`config.mk`:
```
export PLATFORM = ihp-sg13g2
export DESIGN_NAME = mac_iter
export DESIGN_NICKNAME = d
export VERILOG_FILES = /design/src/rtl/mac_pkg.sv /design/src/rtl/mac_step.sv /design/src/rtl/mac_iter.sv
export SDC_FILE = /design/constraint.sdc
export NUM_CORES = 1
export LEC_CHECK = 0
export ABC_CLOCK_PERIOD_IN_PS = 17630
export BUFFER_PORTS_ARGS = -buffer_cell sg13g2_buf_1
export CORE_UTILIZATION = 55
export CTS_BUF_LIST = sg13g2_buf_16
export CTS_CLUSTER_SIZE = 8
export DETAILED_ROUTE_END_ITERATION = 6
export PLACE_DENSITY = 0.71
export REMOVE_ABC_BUFFERS = 1
export SLEW_MARGIN = 20
export SYNTH_ARGS = -nofsm -noshare
export SYNTH_HDL_FRONTEND = slang
export SYNTH_SLANG_ARGS = --single-unit
```
`constraint.sdc`:
```
create_clock -name clk -period 17.63 [get_ports clk]
set_input_delay 0.8815 -clock clk [delete_from_list [all_inputs] [get_ports clk]]
set_output_delay 0.8815 -clock clk [all_outputs]
set_load 0.005 [all_outputs]
```
`src/rtl/mac_pkg.sv`:
```
// Shared definitions for the iterative multiply-accumulate unit: state codes,
// default geometry, the mode-bit bundle and the early-termination chunk counter.
package mac_pkg;

  localparam int DEF_WIDTH = 32;
  localparam int DEF_STEP  = 8;
  localparam int MAX_WIDTH = 64;

  localparam logic [1:0] ST_IDLE = 2'd0;
  localparam logic [1:0] ST_CALC = 2'd1;
  localparam logic [1:0] ST_DONE = 2'd2;

  typedef struct packed {
    logic acc_en;
    logic long_en;
    logic signed_en;
  } mode_t;

  // Smallest n in 1..K whose multiplier bits above n*step carry no information:
  // all zero when unsigned, all copies of bit n*step-1 when signed.
  function automatic int chunk_count(input logic [MAX_WIDTH-1:0] b, input int width,
                                     input int step, input logic sgn);
    logic [MAX_WIDTH-1:0] mask;
    logic [MAX_WIDTH-1:0] upper;
    logic                 ok;
    int                   k;
    int                   cnt;
    mask = {MAX_WIDTH{1'b1}} >> (MAX_WIDTH - width);
    k    = width / step;
    cnt  = k;
    for (int n = MAX_WIDTH; n >= 1; n--) begin
      if (n < k) begin
        if (sgn) begin
          upper = (b & mask) >> (n * step - 1);
          ok    = (upper == '0) || (upper == (mask >> (n * step - 1)));
        end else begin
          ok = (((b & mask) >> (n * step)) == '0);
        end
        if (ok) cnt = n;
      end
    end
    return cnt;
  endfunction

endpackage

```
`src/rtl/mac_step.sv`:
```
// One partial-product step: adds ext(a) * chunk, shifted to the chunk's
// position, into the 2W-bit running sum (modulo 2^(2W)).
module mac_step
  import mac_pkg::*;
#(
  parameter int WIDTH = DEF_WIDTH,
  parameter int STEP  = DEF_STEP,
  parameter int KW    = 3
) (
  input  logic [2*WIDTH-1:0] sum,
  input  logic [2*WIDTH-1:0] a_ext,
  input  logic [STEP-1:0]    chunk,
  input  logic               chunk_signed,
  input  logic [KW-1:0]      idx,
  output logic [2*WIDTH-1:0] sum_next
);

  logic [2*WIDTH-1:0] chunk_ext;
  logic [2*WIDTH-1:0] prod;

  always_comb begin
    chunk_ext = {{(2*WIDTH-STEP){chunk_signed & chunk[STEP-1]}}, chunk};
    prod      = a_ext * chunk_ext;
    sum_next  = sum + (prod << (STEP * idx));
  end

endmodule

```
`src/rtl/mac_iter.sv`:
```
// Iterative multiply-accumulate (MUL/MLA/UMULL/UMLAL/SMULL/SMLAL), STEP multiplier
// bits per cycle with early termination on redundant upper multiplier bits.
module mac_iter
  import mac_pkg::*;
#(
  parameter int WIDTH = DEF_WIDTH,
  parameter int STEP  = DEF_STEP
) (
  input  logic                            clk,
  input  logic                            rst_n,
  input  logic                            start,
  input  logic [WIDTH-1:0]                op_a,
  input  logic [WIDTH-1:0]                op_b,
  input  logic [WIDTH-1:0]                acc_hi,
  input  logic [WIDTH-1:0]                acc_lo,
  input  logic                            acc_en,
  input  logic                            long_en,
  input  logic                            signed_en,
  output logic                            busy,
  output logic                            done,
  output logic [WIDTH-1:0]                result_hi,
  output logic [WIDTH-1:0]                result_lo,
  output logic                            flag_n,
  output logic                            flag_z,
  output logic [$clog2(WIDTH/STEP):0]     cycles,
  output logic [1:0]                      dbg_state
);

  localparam int K  = WIDTH / STEP;
  localparam int KW = $clog2(K) + 1;
  localparam int W2 = 2 * WIDTH;

  // Handshake: start is accepted on a rising edge only while busy=0 (IDLE or
  // DONE); done is a one-cycle pulse and the result registers hold until the next one.
  logic [1:0]       state;
  logic [KW-1:0]    k;
  logic [KW-1:0]    n_q;
  logic [WIDTH-1:0] b_sh;
  logic [W2-1:0]    a_ext_q;
  logic [W2-1:0]    sum_q;
  logic             long_q;
  logic             sgn_q;

  mode_t         op_mode;
  logic          op_sgn;
  logic [KW-1:0] n_start;
  logic [W2-1:0] a_ext_start;
  logic [W2-1:0] acc_start;
  logic          last;
  logic [W2-1:0] sum_next;

  always_comb begin
    op_mode     = '{acc_en: acc_en, long_en: long_en, signed_en: signed_en};
    op_sgn      = op_mode.signed_en & op_mode.long_en;
    n_start     = KW'(chunk_count(MAX_WIDTH'(op_b), WIDTH, STEP, op_sgn));
    a_ext_start = {{WIDTH{op_sgn & op_a[WIDTH-1]}}, op_a};
    acc_start   = '0;
    if (op_mode.acc_en) acc_start = op_mode.long_en ? {acc_hi, acc_lo} : {{WIDTH{1'b0}}, acc_lo};
    last        = (k == n_q - KW'(1));
  end

  // Only the final chunk carries the multiplier's sign.
  mac_step #(.WIDTH(WIDTH), .STEP(STEP), .KW(KW)) u_step (
    .sum          (sum_q),
    .a_ext        (a_ext_q),
    .chunk        (b_sh[STEP-1:0]),
    .chunk_signed (sgn_q & last),
    .idx          (k),
    .sum_next     (sum_next)
  );

  always_ff @(posedge clk or negedge rst_n) begin
    if (!rst_n) begin
      state     <= ST_IDLE;
      k         <= '0;
      n_q       <= '0;
      b_sh      <= '0;
      a_ext_q   <= '0;
      sum_q     <= '0;
      long_q    <= 1'b0;
      sgn_q     <= 1'b0;
      result_hi <= '0;
      result_lo <= '0;
      flag_n    <= 1'b0;
      flag_z    <= 1'b0;
      cycles    <= '0;
    end else begin
      case (state)
        ST_IDLE, ST_DONE: begin
          if (start) begin
            state   <= ST_CALC;
            k       <= '0;
            n_q     <= n_start;
            b_sh    <= op_b;
            a_ext_q <= a_ext_start;
            sum_q   <= acc_start;
            long_q  <= op_mode.long_en;
            sgn_q   <= op_sgn;
          end else begin
            state <= ST_IDLE;
          end
        end
        ST_CALC: begin
          sum_q <= sum_next;
          b_sh  <= b_sh >> STEP;
          k     <= k + KW'(1);
          if (last) begin
            state  <= ST_DONE;
            cycles <= n_q;
            if (long_q) begin
              result_hi <= sum_next[W2-1:WIDTH];
              result_lo <= sum_next[WIDTH-1:0];
              flag_n    <= sum_next[W2-1];
              flag_z    <= (sum_next == '0);
            end else begin
              result_hi <= '0;
              result_lo <= sum_next[WIDTH-1:0];
              flag_n    <= sum_next[WIDTH-1];
              flag_z    <= (sum_next[WIDTH-1:0] == '0);
            end
          end
        end
        default: state <= ST_IDLE;
      endcase
    end
  end

  assign busy      = (state == ST_CALC);
  assign done      = (state == ST_DONE);
  assign dbg_state = state;

endmodule

```
### Yosys cells after proc, flatten, opt, wreduce, memory -nomap -nowiden

Index checks and enable logic that the tools add are counted.

* shifts and indexed selects: 1
* bitwise operators: 4
* equal/unequal tests: 8
* reductions and logical operators: 17
* add/sub/neg operators: 3
* muxes and demuxes: 20
* $mul: 1

Operators by type and width (number)
* logical NOT 64 bit: 7
* 2-to-1 mux 64 bit: 3
* case mux 64 bit (2 select lines): 1
* adder 64 bit: 1
* 2-to-1 mux 32 bit: 2
* case mux 32 bit (2 select lines): 1
* << shifter 64 x 6 -> 64 bit: 1
* multiplier 33 x 9 -> 42 bit: 1
* logical NOT 32 bit: 1
* equality test 25 bit, second input constant: 1
* equality test 17 bit, second input constant: 1
* 2-to-1 mux 3 bit: 4
* equality test 9 bit, second input constant: 1
* 2-to-1 mux 1 bit: 6
* case mux 3 bit (2 select lines): 1
* AND reduction 2 bit: 3
* AND 1 bit: 4
* case mux 2 bit (2 select lines): 1
* adder 3 x 1 -> 3 bit, second input constant: 1
* equality test 3 bit: 1
* logical OR 1 bit: 3
* subtractor 3 x 1 -> 3 bit, second input constant: 1
* equality test 2 x 1 -> 1 bit, second input constant: 1
* equality test 2 bit, second input constant: 1
* 6 further kinds: 6

* word-level logic and storage cells: 67
* flip-flop bits (word level): 208
* output and inout bits: 73

### Logic depth before layout (Yosys ltp)

Gate-level depths: netlist (run 1).

* depth in word-level cells: 9
* mapped depth: 68

### Hierarchy

A second synthesis (run 1) with hierarchy kept.

* cells, all modules: 6027
* area, all modules: 69494.7 um^2

Modules (own cells, without submodules)
* mac_step: cells an instance 5263, times used 1, area each 53195.9 um^2, sequential area each 0.0 um^2
* mac_iter: cells an instance 764, times used 1, area each 16298.7 um^2, sequential area each 10189.7 um^2

### Worst setup path after synthesis (run 1)

OpenSTA, ideal clock, no wires.

* kind: flip-flop to flip-flop
* start point: register k[1]
* end point: register flag_z
* setup time: 0.128 ns
* cell stages (with the launch flop): 62
* path slack: 10.292 ns
* buffers on the path: 11
* data arrival time: 7.210 ns
* cell sequence: dfrbpq_1 > buf_8 > nand2_2 > or3_1 > buf_2 > a221oi_1 > buf_8 > mux2_1 > a221oi_1 > buf_4 > xnor2_1 > xnor2_1 > xnor2_1 > a221oi_1 > nor4_2 > buf_4 > xnor2_1 > buf_4 > [26 not listed] > a221oi_1 > or2_1 > a221oi_1 > o21ai_1 > a21o_1 > a21oi_2 > nand2_1 > a221oi_1 > o21ai_1 > a21oi_2 > nor2_2 > o21ai_1 > a21oi_1 > xnor2_1 > inv_1 > nor4_1 > nand3b_1 > o21ai_1

* longest elaborated chain between the ends: 8
* elaborated cells on any way between the ends: 10
* classes of those cells: 1 x add/sub; 1 x mul; 1 x eq/ne; 1 x shift; 1 x mux; 2 x bitwise; 3 x reduce/logical

RTL lines
* from (decl): RTL line mac_iter.sv:36 `logic [KW-1:0] k;`
* from (signal assigned): RTL line mac_iter.sv:106 `k <= k + KW'(1);`
* equality test 3 bit: RTL line mac_iter.sv:59 `last = (k == n_q - KW'(1));`
* AND 1 bit: RTL line mac_iter.sv:67 `.chunk_signed (sgn_q & last),`
* AND 1 bit: RTL line mac_step.sv:22 `chunk_ext = {{(2*WIDTH-STEP){chunk_signed & chunk[STEP-1]}}, chunk};`
* multiplier 33 x 9 -> 42 bit: RTL line mac_step.sv:23 `prod = a_ext * chunk_ext;`
* << shifter 64 x 6 -> 64 bit: RTL line mac_step.sv:24 `sum_next = sum + (prod << (STEP * idx));`
* adder 64 bit: RTL line mac_step.sv:24
* logical NOT 64 bit or logical NOT 32 bit (tied branches): RTL line mac_iter.sv:114, mac_iter.sv:119
* 2-to-1 mux 1 bit: RTL line mac_iter.sv:110 `if (long_q) begin`
* to (signal assigned): RTL line mac_iter.sv:114 `flag_z <= (sum_next == '0);`
* to (signal assigned): RTL line mac_iter.sv:119 `flag_z <= (sum_next[WIDTH-1:0] == '0);`
* to (decl): RTL line mac_iter.sv:24 `output logic flag_z,`

Several ways; a longest one is shown, not always the timed one.
A chain may end at the register's enable or synchronous reset.

### Worst setup path in the final report (run 1)

* start point: register k[0]
* end point: register flag_z

Same word-level chain as after synthesis.

==> out/qor.yml, run 1 <==
clk_latency_ps: 270
grt_max_degree: 9
cts_hold_buf: 0
grt_usage_pct: 12.8
fin_crit_ps: 10080
synthCells: 5181
synthToLayoutAreaGrowth_pct: -0.576
layout_commonest_cell: "nand2_1"
antenna_found_initial: 0
drt-total-wl_mm: 136
arrival_ps: 10220
cts_max_level: 2
fp.dieW_um: 364
initial_core_util_pct: 55.7
drt_first_iter_violations: 2352
slowest_stage: "a221oi_1"
fmax_mhz: 99.2
gp_congestion: 0.521
routed_via_density: 6.71
min_path_type: "register to register"
setup.worst_path.start_class: "register"
grt-ovfl-total: 0
relSlewSlack_pct: 65.7
cp_max_fo: 8
rsz0062_at_grt: "false"
fin_crit_sh_pct: 57.2
maxCapViolCount: 0
hold_viol_final: 0
ys_seq_area_share_pct: 17.1
drv_fanout: 0
cts_resized: 0
slew_violations: 0
grt_pass1_wl_mm: 209
status: "completed"
cts.sinks: 208
ant_nets: 0
yosys_register_bits: 208
finalSetupViolCount: 0
grt_pass1_vias: 32300
syn_area_per_cell_um2: 11.5
synth_ff_type: "dfrbpq_1"
cts_inserted_buffers: 31
dr_total_vias: 34400
core_um2: 107000
fin_nets: 5264
critPathRequiredTime_ps: 17770
cts_setup_buffers: 0
syn-cell-area_um2: 59500
cts_tree: "built"
final_cell_mix: "nand2_1 (738), buf_1 (549), o21ai_1 (510)"
cts_root_buf: "buf_16"
diodes: 0
clockBufferDepth: 3
port-buffer-count: 206
tightest_slew_ps: 859
fin_tns_setup_ps: 0
yosysWarnings: 1
io_pins: 207
wire_per_inst_um: 26.5
dpl_cell_area_um2: 57600
die_h_um: 364
crit_type: "register to register"
rows: 86
nWellTaps: 0
cp-end-kind: "register"
clk_pin_slew_ps: 30
firstDrtPassIters: 5
fin_util_pct: 55.4
synth.distinct_cells: 40
hpwlAfterDp_mm: 114
fp.dieArea_um2: 132000
layout-drive-gt1-share_pct: 1.31
clock_skew_ps: 12.5
finish.instance_area_um2: 59100
drc: 0
cp_slowest_stage_delay_ps: 580
## stage by stage
step	setup slack, ps	hold WS, ps	cells
3_3_place_gp	8030	269	5097
5_1_grt	6610	295	5130
2_1_floorplan	7250	263	4548
4_1_cts	7730	277	5130
6_report	7550	277	5130
3_5_place_dp	7760	270	5097
## cell families after synthesis
family                    share of synthesized area, %
muxes                                             3.12
and+or+nand+nor                                   30.1
DFF                                               17.1
buffers and inverters                             11.8
AOI/OAI and AO/OA                                 22.8
xor gates and xnor gates                          15.0
## flip-flops by register name, indices dropped and copies added, names as in the netlist
register,count
b_sh,32
sum_q,64
flag_z,1
sgn_q,1
result_hi,32
dbg_state,2
cycles,3
n_q,3
flag_n,1
result_lo,32
k,3
long_q,1
a_ext_q,33
## worst max-delay path, delay by kind of cell (launching register included)
kind	cells	cell delay (ps)
buf+inv	6	1260
simple gates	12	1640
mux	1	190
flops	1	180
xor+xnor	5	1070
compound gates	32	5620
## layer usage
layer,vias up,routed length (um),GRT usage [%]
Metal1,17400,-,-
Metal4,6,7780,0.296
Metal5,-,34,0
Metal2,15800,67200,31.1
Metal3,1190,61100,20.9
## path summary, 6_finish.rpt
kind / start / to / slack (ps) / cells past startpoint
min reg2reg: b_sh[31] / b_sh[23] / 280 / 2
min in group asynchronous: rst_n / result_hi[13] / 940 / 1
min: b_sh[31] / b_sh[23] / 280 / 2
max: k[0] / flag_z / 7550 / 56
max in group asynchronous: rst_n / a_ext_q[11] / 15300 / 6
max reg2reg: k[0] / flag_z / 7550 / 56
## Yosys cell counts, drive strengths merged, types with 25 or more instances
cell      n  share of area, %
nand2   742               9.1
buf     633               9.8
o21ai   510               7.8
xnor2   472                12
a21oi   378               5.8
nor2    345               4.2
inv     217               2.0
dfrbpq  208                17
and2    179               2.7
a21o    175               3.7
nand3   151               2.3
xor2    144               3.5
a22oi   135               2.5
nor3    123               1.9
a221oi  122               3.0
nand2b  110               1.7
or2      99               1.5
mux2     98               3.0
nand4    76               1.4
nor2b    69               1.1
nor4     54               1.1
and3     39              0.83
or3      31              0.66
nand3b   26              0.56
and4     25              0.61
## cell type report
class	count	area, um2
repair buffers	549	3980
multi-input cells	4123	42300
flip-flops and latches	208	10200
fillers	6428	47600
clock buffers	33	1500
inverters	217	1190
Power of run 1 is left out: the tool's default activity adds up to more than one toggle a clock period on the data nets, which glitch-free logic cannot reach.
==> run 2: changes to the inputs <==
Settings changed: ABC_CLOCK_PERIOD_IN_PS 17630 to 9730.
Clock period 17.63 ns to 9.73 ns, I/O delays scaled along.
==> run 2 against run 1 <==
  * Critical path depth increased by 4
  * Global-route usage increased by 0.11 points
  * Flip-flop and latch count unchanged
  * Core utilization increased by 0.71 points
  * Routed wire length increased by 0.86%
  * Via count increased by 1.4%
  * Sequential share of layout area decreased by 0.22 points
  * Final cell count increased by 1.6%
==> out/qor.yml, run 2 (synthesis gave the netlist of run 1 again) <==
layout-drive-gt1-share_pct: 2.13
clk_latency_ps: 280
drv_fanout: 0
nWellTaps: 0
finalSetupViolCount: 0
crit_type: "register to register"
status: "completed"
ant_nets: 0
arrival_ps: 9200
cp-end-kind: "register"
tightest_slew_ps: 638
antenna_found_initial: 0
routedLengthmetal2_mm: 66.7
slowest_stage: "xnor2_1"
fin_crit_ps: 9060
rows: 86
wl_metal3_mm: 61.8
synthToLayoutAreaGrowth_pct: 0.705
diodes: 0
drt_first_iter_violations: 2383
max_flop_register: "sum_q"
grt_usage_pct: 12.9
layout_commonest_cell: "nand2_1"
grt_max_degree: 9
final_cell_mix: "nand2_1 (738), buf_1 (595), o21ai_1 (510)"
wl_metal4_mm: 8.61
whs_path_depth: 2
rr_startpoint: "k[0]"
grt-ovfl-total: 0
grt_pass1_wl_mm: 210
rr_worst_depth: 60
cts_inserted_buffers: 31
initial_core_util_pct: 55.7
cp_max_fo: 8
fin_crit_sh_pct: 93.1
cts_root_buf: "buf_16"
clockBufferDepth: 3
dr_total_vias: 34900
min_path_type: "register to register"
crit_top_cell: "o21ai_1"
reg_top3: "sum_q: 64 flops, a_ext_q: 33 flops"
fp.dieArea_um2: 132000
drc: 0
cts.sinks: 208
cp_slowest_stage_delay_ps: 310
largest_reg_flops: 64
fp.dieW_um: 364
routed_via_density: 6.70
clock_skew_ps: 20.6
port-buffer-count: 206
firstDrtPassIters: 5
hold_viol_final: 0
core_um2: 107000
die_h_um: 364
hold_start: "b_sh[23]"
fmax_mhz: 110
cts_tree: "built"
io_pins: 207
fin_nets: 5348
wire_per_inst_um: 26.3
clk_pin_slew_ps: 30
hpwlAfterDp_mm: 114
setup.worst_path.start_class: "register"
cts_hold_buf: 0
hold_end: "b_sh[15]"
r2r_slack_ps: 670
grt_pass1_vias: 32500
reg2reg_to: "result_hi[30]"
drt-total-wl_mm: 137
gp_congestion: 0.552
slew_violations: 0
fin_tns_setup_ps: 0
critPathRequiredTime_ps: 9870
cts_max_level: 2
relSlewSlack_pct: 74.6
maxCapViolCount: 0
## run 2: cell types whose count changed in the layout (fill, tap and decap cells not counted), sizes merged
cell  delta
buf     +84
## run 2: worst max path at each step
| stage | end | slack [ps] | cells past startpoint | startpoint |
|---|---|---|---|---|
| 6_report | result_hi[30] | 670 | 60 | k[0] |
| 5_1_grt | flag_z | -40 | 60 | k[0] |
| 4_1_cts | result_hi[30] | 430 | 56 | k[0] |
| 3_5_place_dp | result_hi[30] | 460 | 56 | k[0] |
| 3_3_place_gp | result_hi[30] | 760 | 55 | k[0] |
| 2_1_floorplan | flag_z | -650 | 50 | k[2] |
## run 2: what timing repair did
action,4_1_cts,5_1_grt
setup endpoints to repair,0,15
setup buffers,0,83
gates resized for setup,0,10
## run 2: metrics by stage
stage / instances / area (um2) / setup WS (ps) / hold WS [ps] / utilization [%]
2_1_floorplan: 4548 / 53700 / -645 / 263 / -
3_3_place_gp: 5098 / 57700 / 759 / 272 / 54.0
3_5_place_dp: 5098 / 57700 / 459 / 272 / 54.0
4_1_cts: 5131 / 59200 / 427 / 266 / 55.4
5_1_grt: 5214 / 59900 / -44.9 / 290 / 56.1
6_report: 5214 / 59900 / 674 / 279 / 56.1
## run 2: cell type report
cell class,count,area (um2)
inverters,217,1190
repair buffers,633,4700
multi-input cells,4123,42300
flip-flops and latches,208,10200
fillers,6385,46800
clock buffers,33,1500
## run 2: worst max-delay path: cells and delay by family, from the launching register on
kind,cells,cell delay (ps)
AO/OA/AOI/OAI,35,4900
multiplexers,2,250
AND/OR/NAND/NOR,9,1240
buffers and inverters,10,1580
XOR/XNOR,4,780
flip-flops,1,180
## run 2: layer usage
| metal | GRT usage (%) | vias up | part of all wire (%) |
|---|---|---|---|
| Metal5 | 0.0413 | - | 0.13 |
| Metal4 | 0.388 | 14 | 6.3 |
| Metal3 | 21.1 | 1303 | 45 |
| Metal2 | 31.1 | 16000 | 49 |
| Metal1 | - | 17600 | - |
Power of run 2 is left out for the same reason.
==> run 3: changes to the inputs <==
Settings changed: BUFFER_PORTS_ARGS -buffer_cell sg13g2_buf_1 to -buffer_cell sg13g2_buf_4.
==> run 3 against run 2 <==
  * Die area did not move
  * Register-to-register slack improved by 30 ps
  * Maximum frequency rose by 0.38%
  * Critical path depth fell by 6
  * First-iteration DRC count rose by 1.0%
  * Critical endpoint is now flag_z
  * Core utilization rose by 1.2 points
==> out/qor.yml, run 3 (synthesis gave the netlist of run 1 again) <==
clk_pin_slew_ps: 30
reg_top3: "sum_q: 64 flops, a_ext_q: 33 flops"
firstDrtPassIters: 7
arrival_ps: 9150
hold_start: "b_sh[17]"
layout_commonest_cell: "nand2_1"
min_path_type: "register to register"
crit_type: "register to register"
cts_inserted_buffers: 31
final_cell_mix: "nand2_1 (737), o21ai_1 (510), xnor2_1 (472)"
layout-drive-gt1-share_pct: 5.78
io_pins: 207
clockBufferDepth: 3
fin_tns_setup_ps: 0
grt_pass1_wl_mm: 212
fin_crit_sh_pct: 92.7
fin_nets: 5325
wl_metal3_mm: 61.6
crit_start: "n_q[2]"
status: "completed"
fin_crit_ps: 9020
routed_via_density: 6.64
drt-total-wl_mm: 138
grt_pass1_vias: 32500
hold_viol_final: 0
dp_slack_ps: 698
cts.sinks: 208
maxCapViolCount: 0
gp_congestion: 0.535
diodes: 0
cp_slowest_stage_delay_ps: 320
clock_skew_ps: 15.1
drv_fanout: 0
slowest_stage: "a221oi_1"
initial_core_util_pct: 55.7
grt_usage_pct: 13.1
synthToLayoutAreaGrowth_pct: 2.81
dr_total_vias: 34500
cp-end-kind: "register"
nWellTaps: 0
drt_first_iter_violations: 2407
cts_tree: "built"
largest_reg_flops: 64
cp_max_fo: 8
port-buffer-count: 206
rsz0062_at_grt: "false"
tightest_slew_ps: 844
max_flop_register: "sum_q"
fp.dieW_um: 364
core_um2: 107000
cts_max_level: 2
finalSetupViolCount: 0
rows: 86
cts_hold_buf: 0
relSlewSlack_pct: 66.4
fmax_mhz: 111
die_h_um: 364
finish.instance_area_um2: 61200
cts_root_buf: "buf_16"
rr_startpoint: "n_q[2]"
drc: 0
crit_top_cell: "a221oi_1"
antenna_found_initial: 1
wl_metal4_mm: 8.08
dpl_cell_area_um2: 59300
critPathRequiredTime_ps: 9860
routedLengthmetal2_mm: 68.3
setup_ws_ps: 709
fp.dieArea_um2: 132000
setup.worst_path.start_class: "register"
nFillCells: 6329
ant_nets: 0
grt-ovfl-total: 0
clk_latency_ps: 270
hpwlAfterDp_mm: 115
slew_violations: 0
wire_per_inst_um: 26.6
grt_max_degree: 9
run 3: per-layer routing:
layer	vias to the layer above	global-route usage, %	share of wire (%)
Metal5	-	0	0.090
Metal4	17	0.420	5.9
Metal2	15800	31.6	49
Metal1	17600	-	-
Metal3	1129	21.2	45
run 3: repair_timing:
action / CTS / global route
gates resized for setup: 0 / 4
endpoints found under the setup margin: 0 / 12
setup buffers: 0 / 45
run 3: through the flow:
stage,hold slack (ps),utilization [%],cells
global placement,270,55.5,5113
floorplan,263,-,4548
CTS,281,56.9,5146
detailed placement,274,55.5,5113
global route,293,57.3,5191
finish,280,57.3,5191
run 3: area by class of cell:
type | count | area [um2] | area share (%)
inverters | 217 | 1190 | 1.94
multi-input cells | 4123 | 42300 | 69.2
flip-flops and latches | 208 | 10200 | 16.7
repair buffers | 610 | 5980 | 9.78
clock buffers | 33 | 1500 | 2.45
run 3: worst paths after layout:
check / end / slack [ps] / cells past startpoint
hold / removal: b_sh[9] / 280 / 2
min in group asynchronous: result_hi[12] / 420 / 1
setup reg to reg: flag_z / 710 / 54
setup / recovery: flag_z / 710 / 54
hold reg to reg: b_sh[9] / 280 / 2
max in group asynchronous: a_ext_q[16] / 8030 / 6
run 3: critical path: cells and delay by family (launching register included):
family                    cells  cell delay, ps
buffers and inverters         4             690
muxes                         1             210
and+or+nand+nor              13            1740
xor gates and xnor gates      6            1350
AOI/OAI and AO/OA            30            4630
DFF                           1             260
Power of run 3 is left out for the same reason.
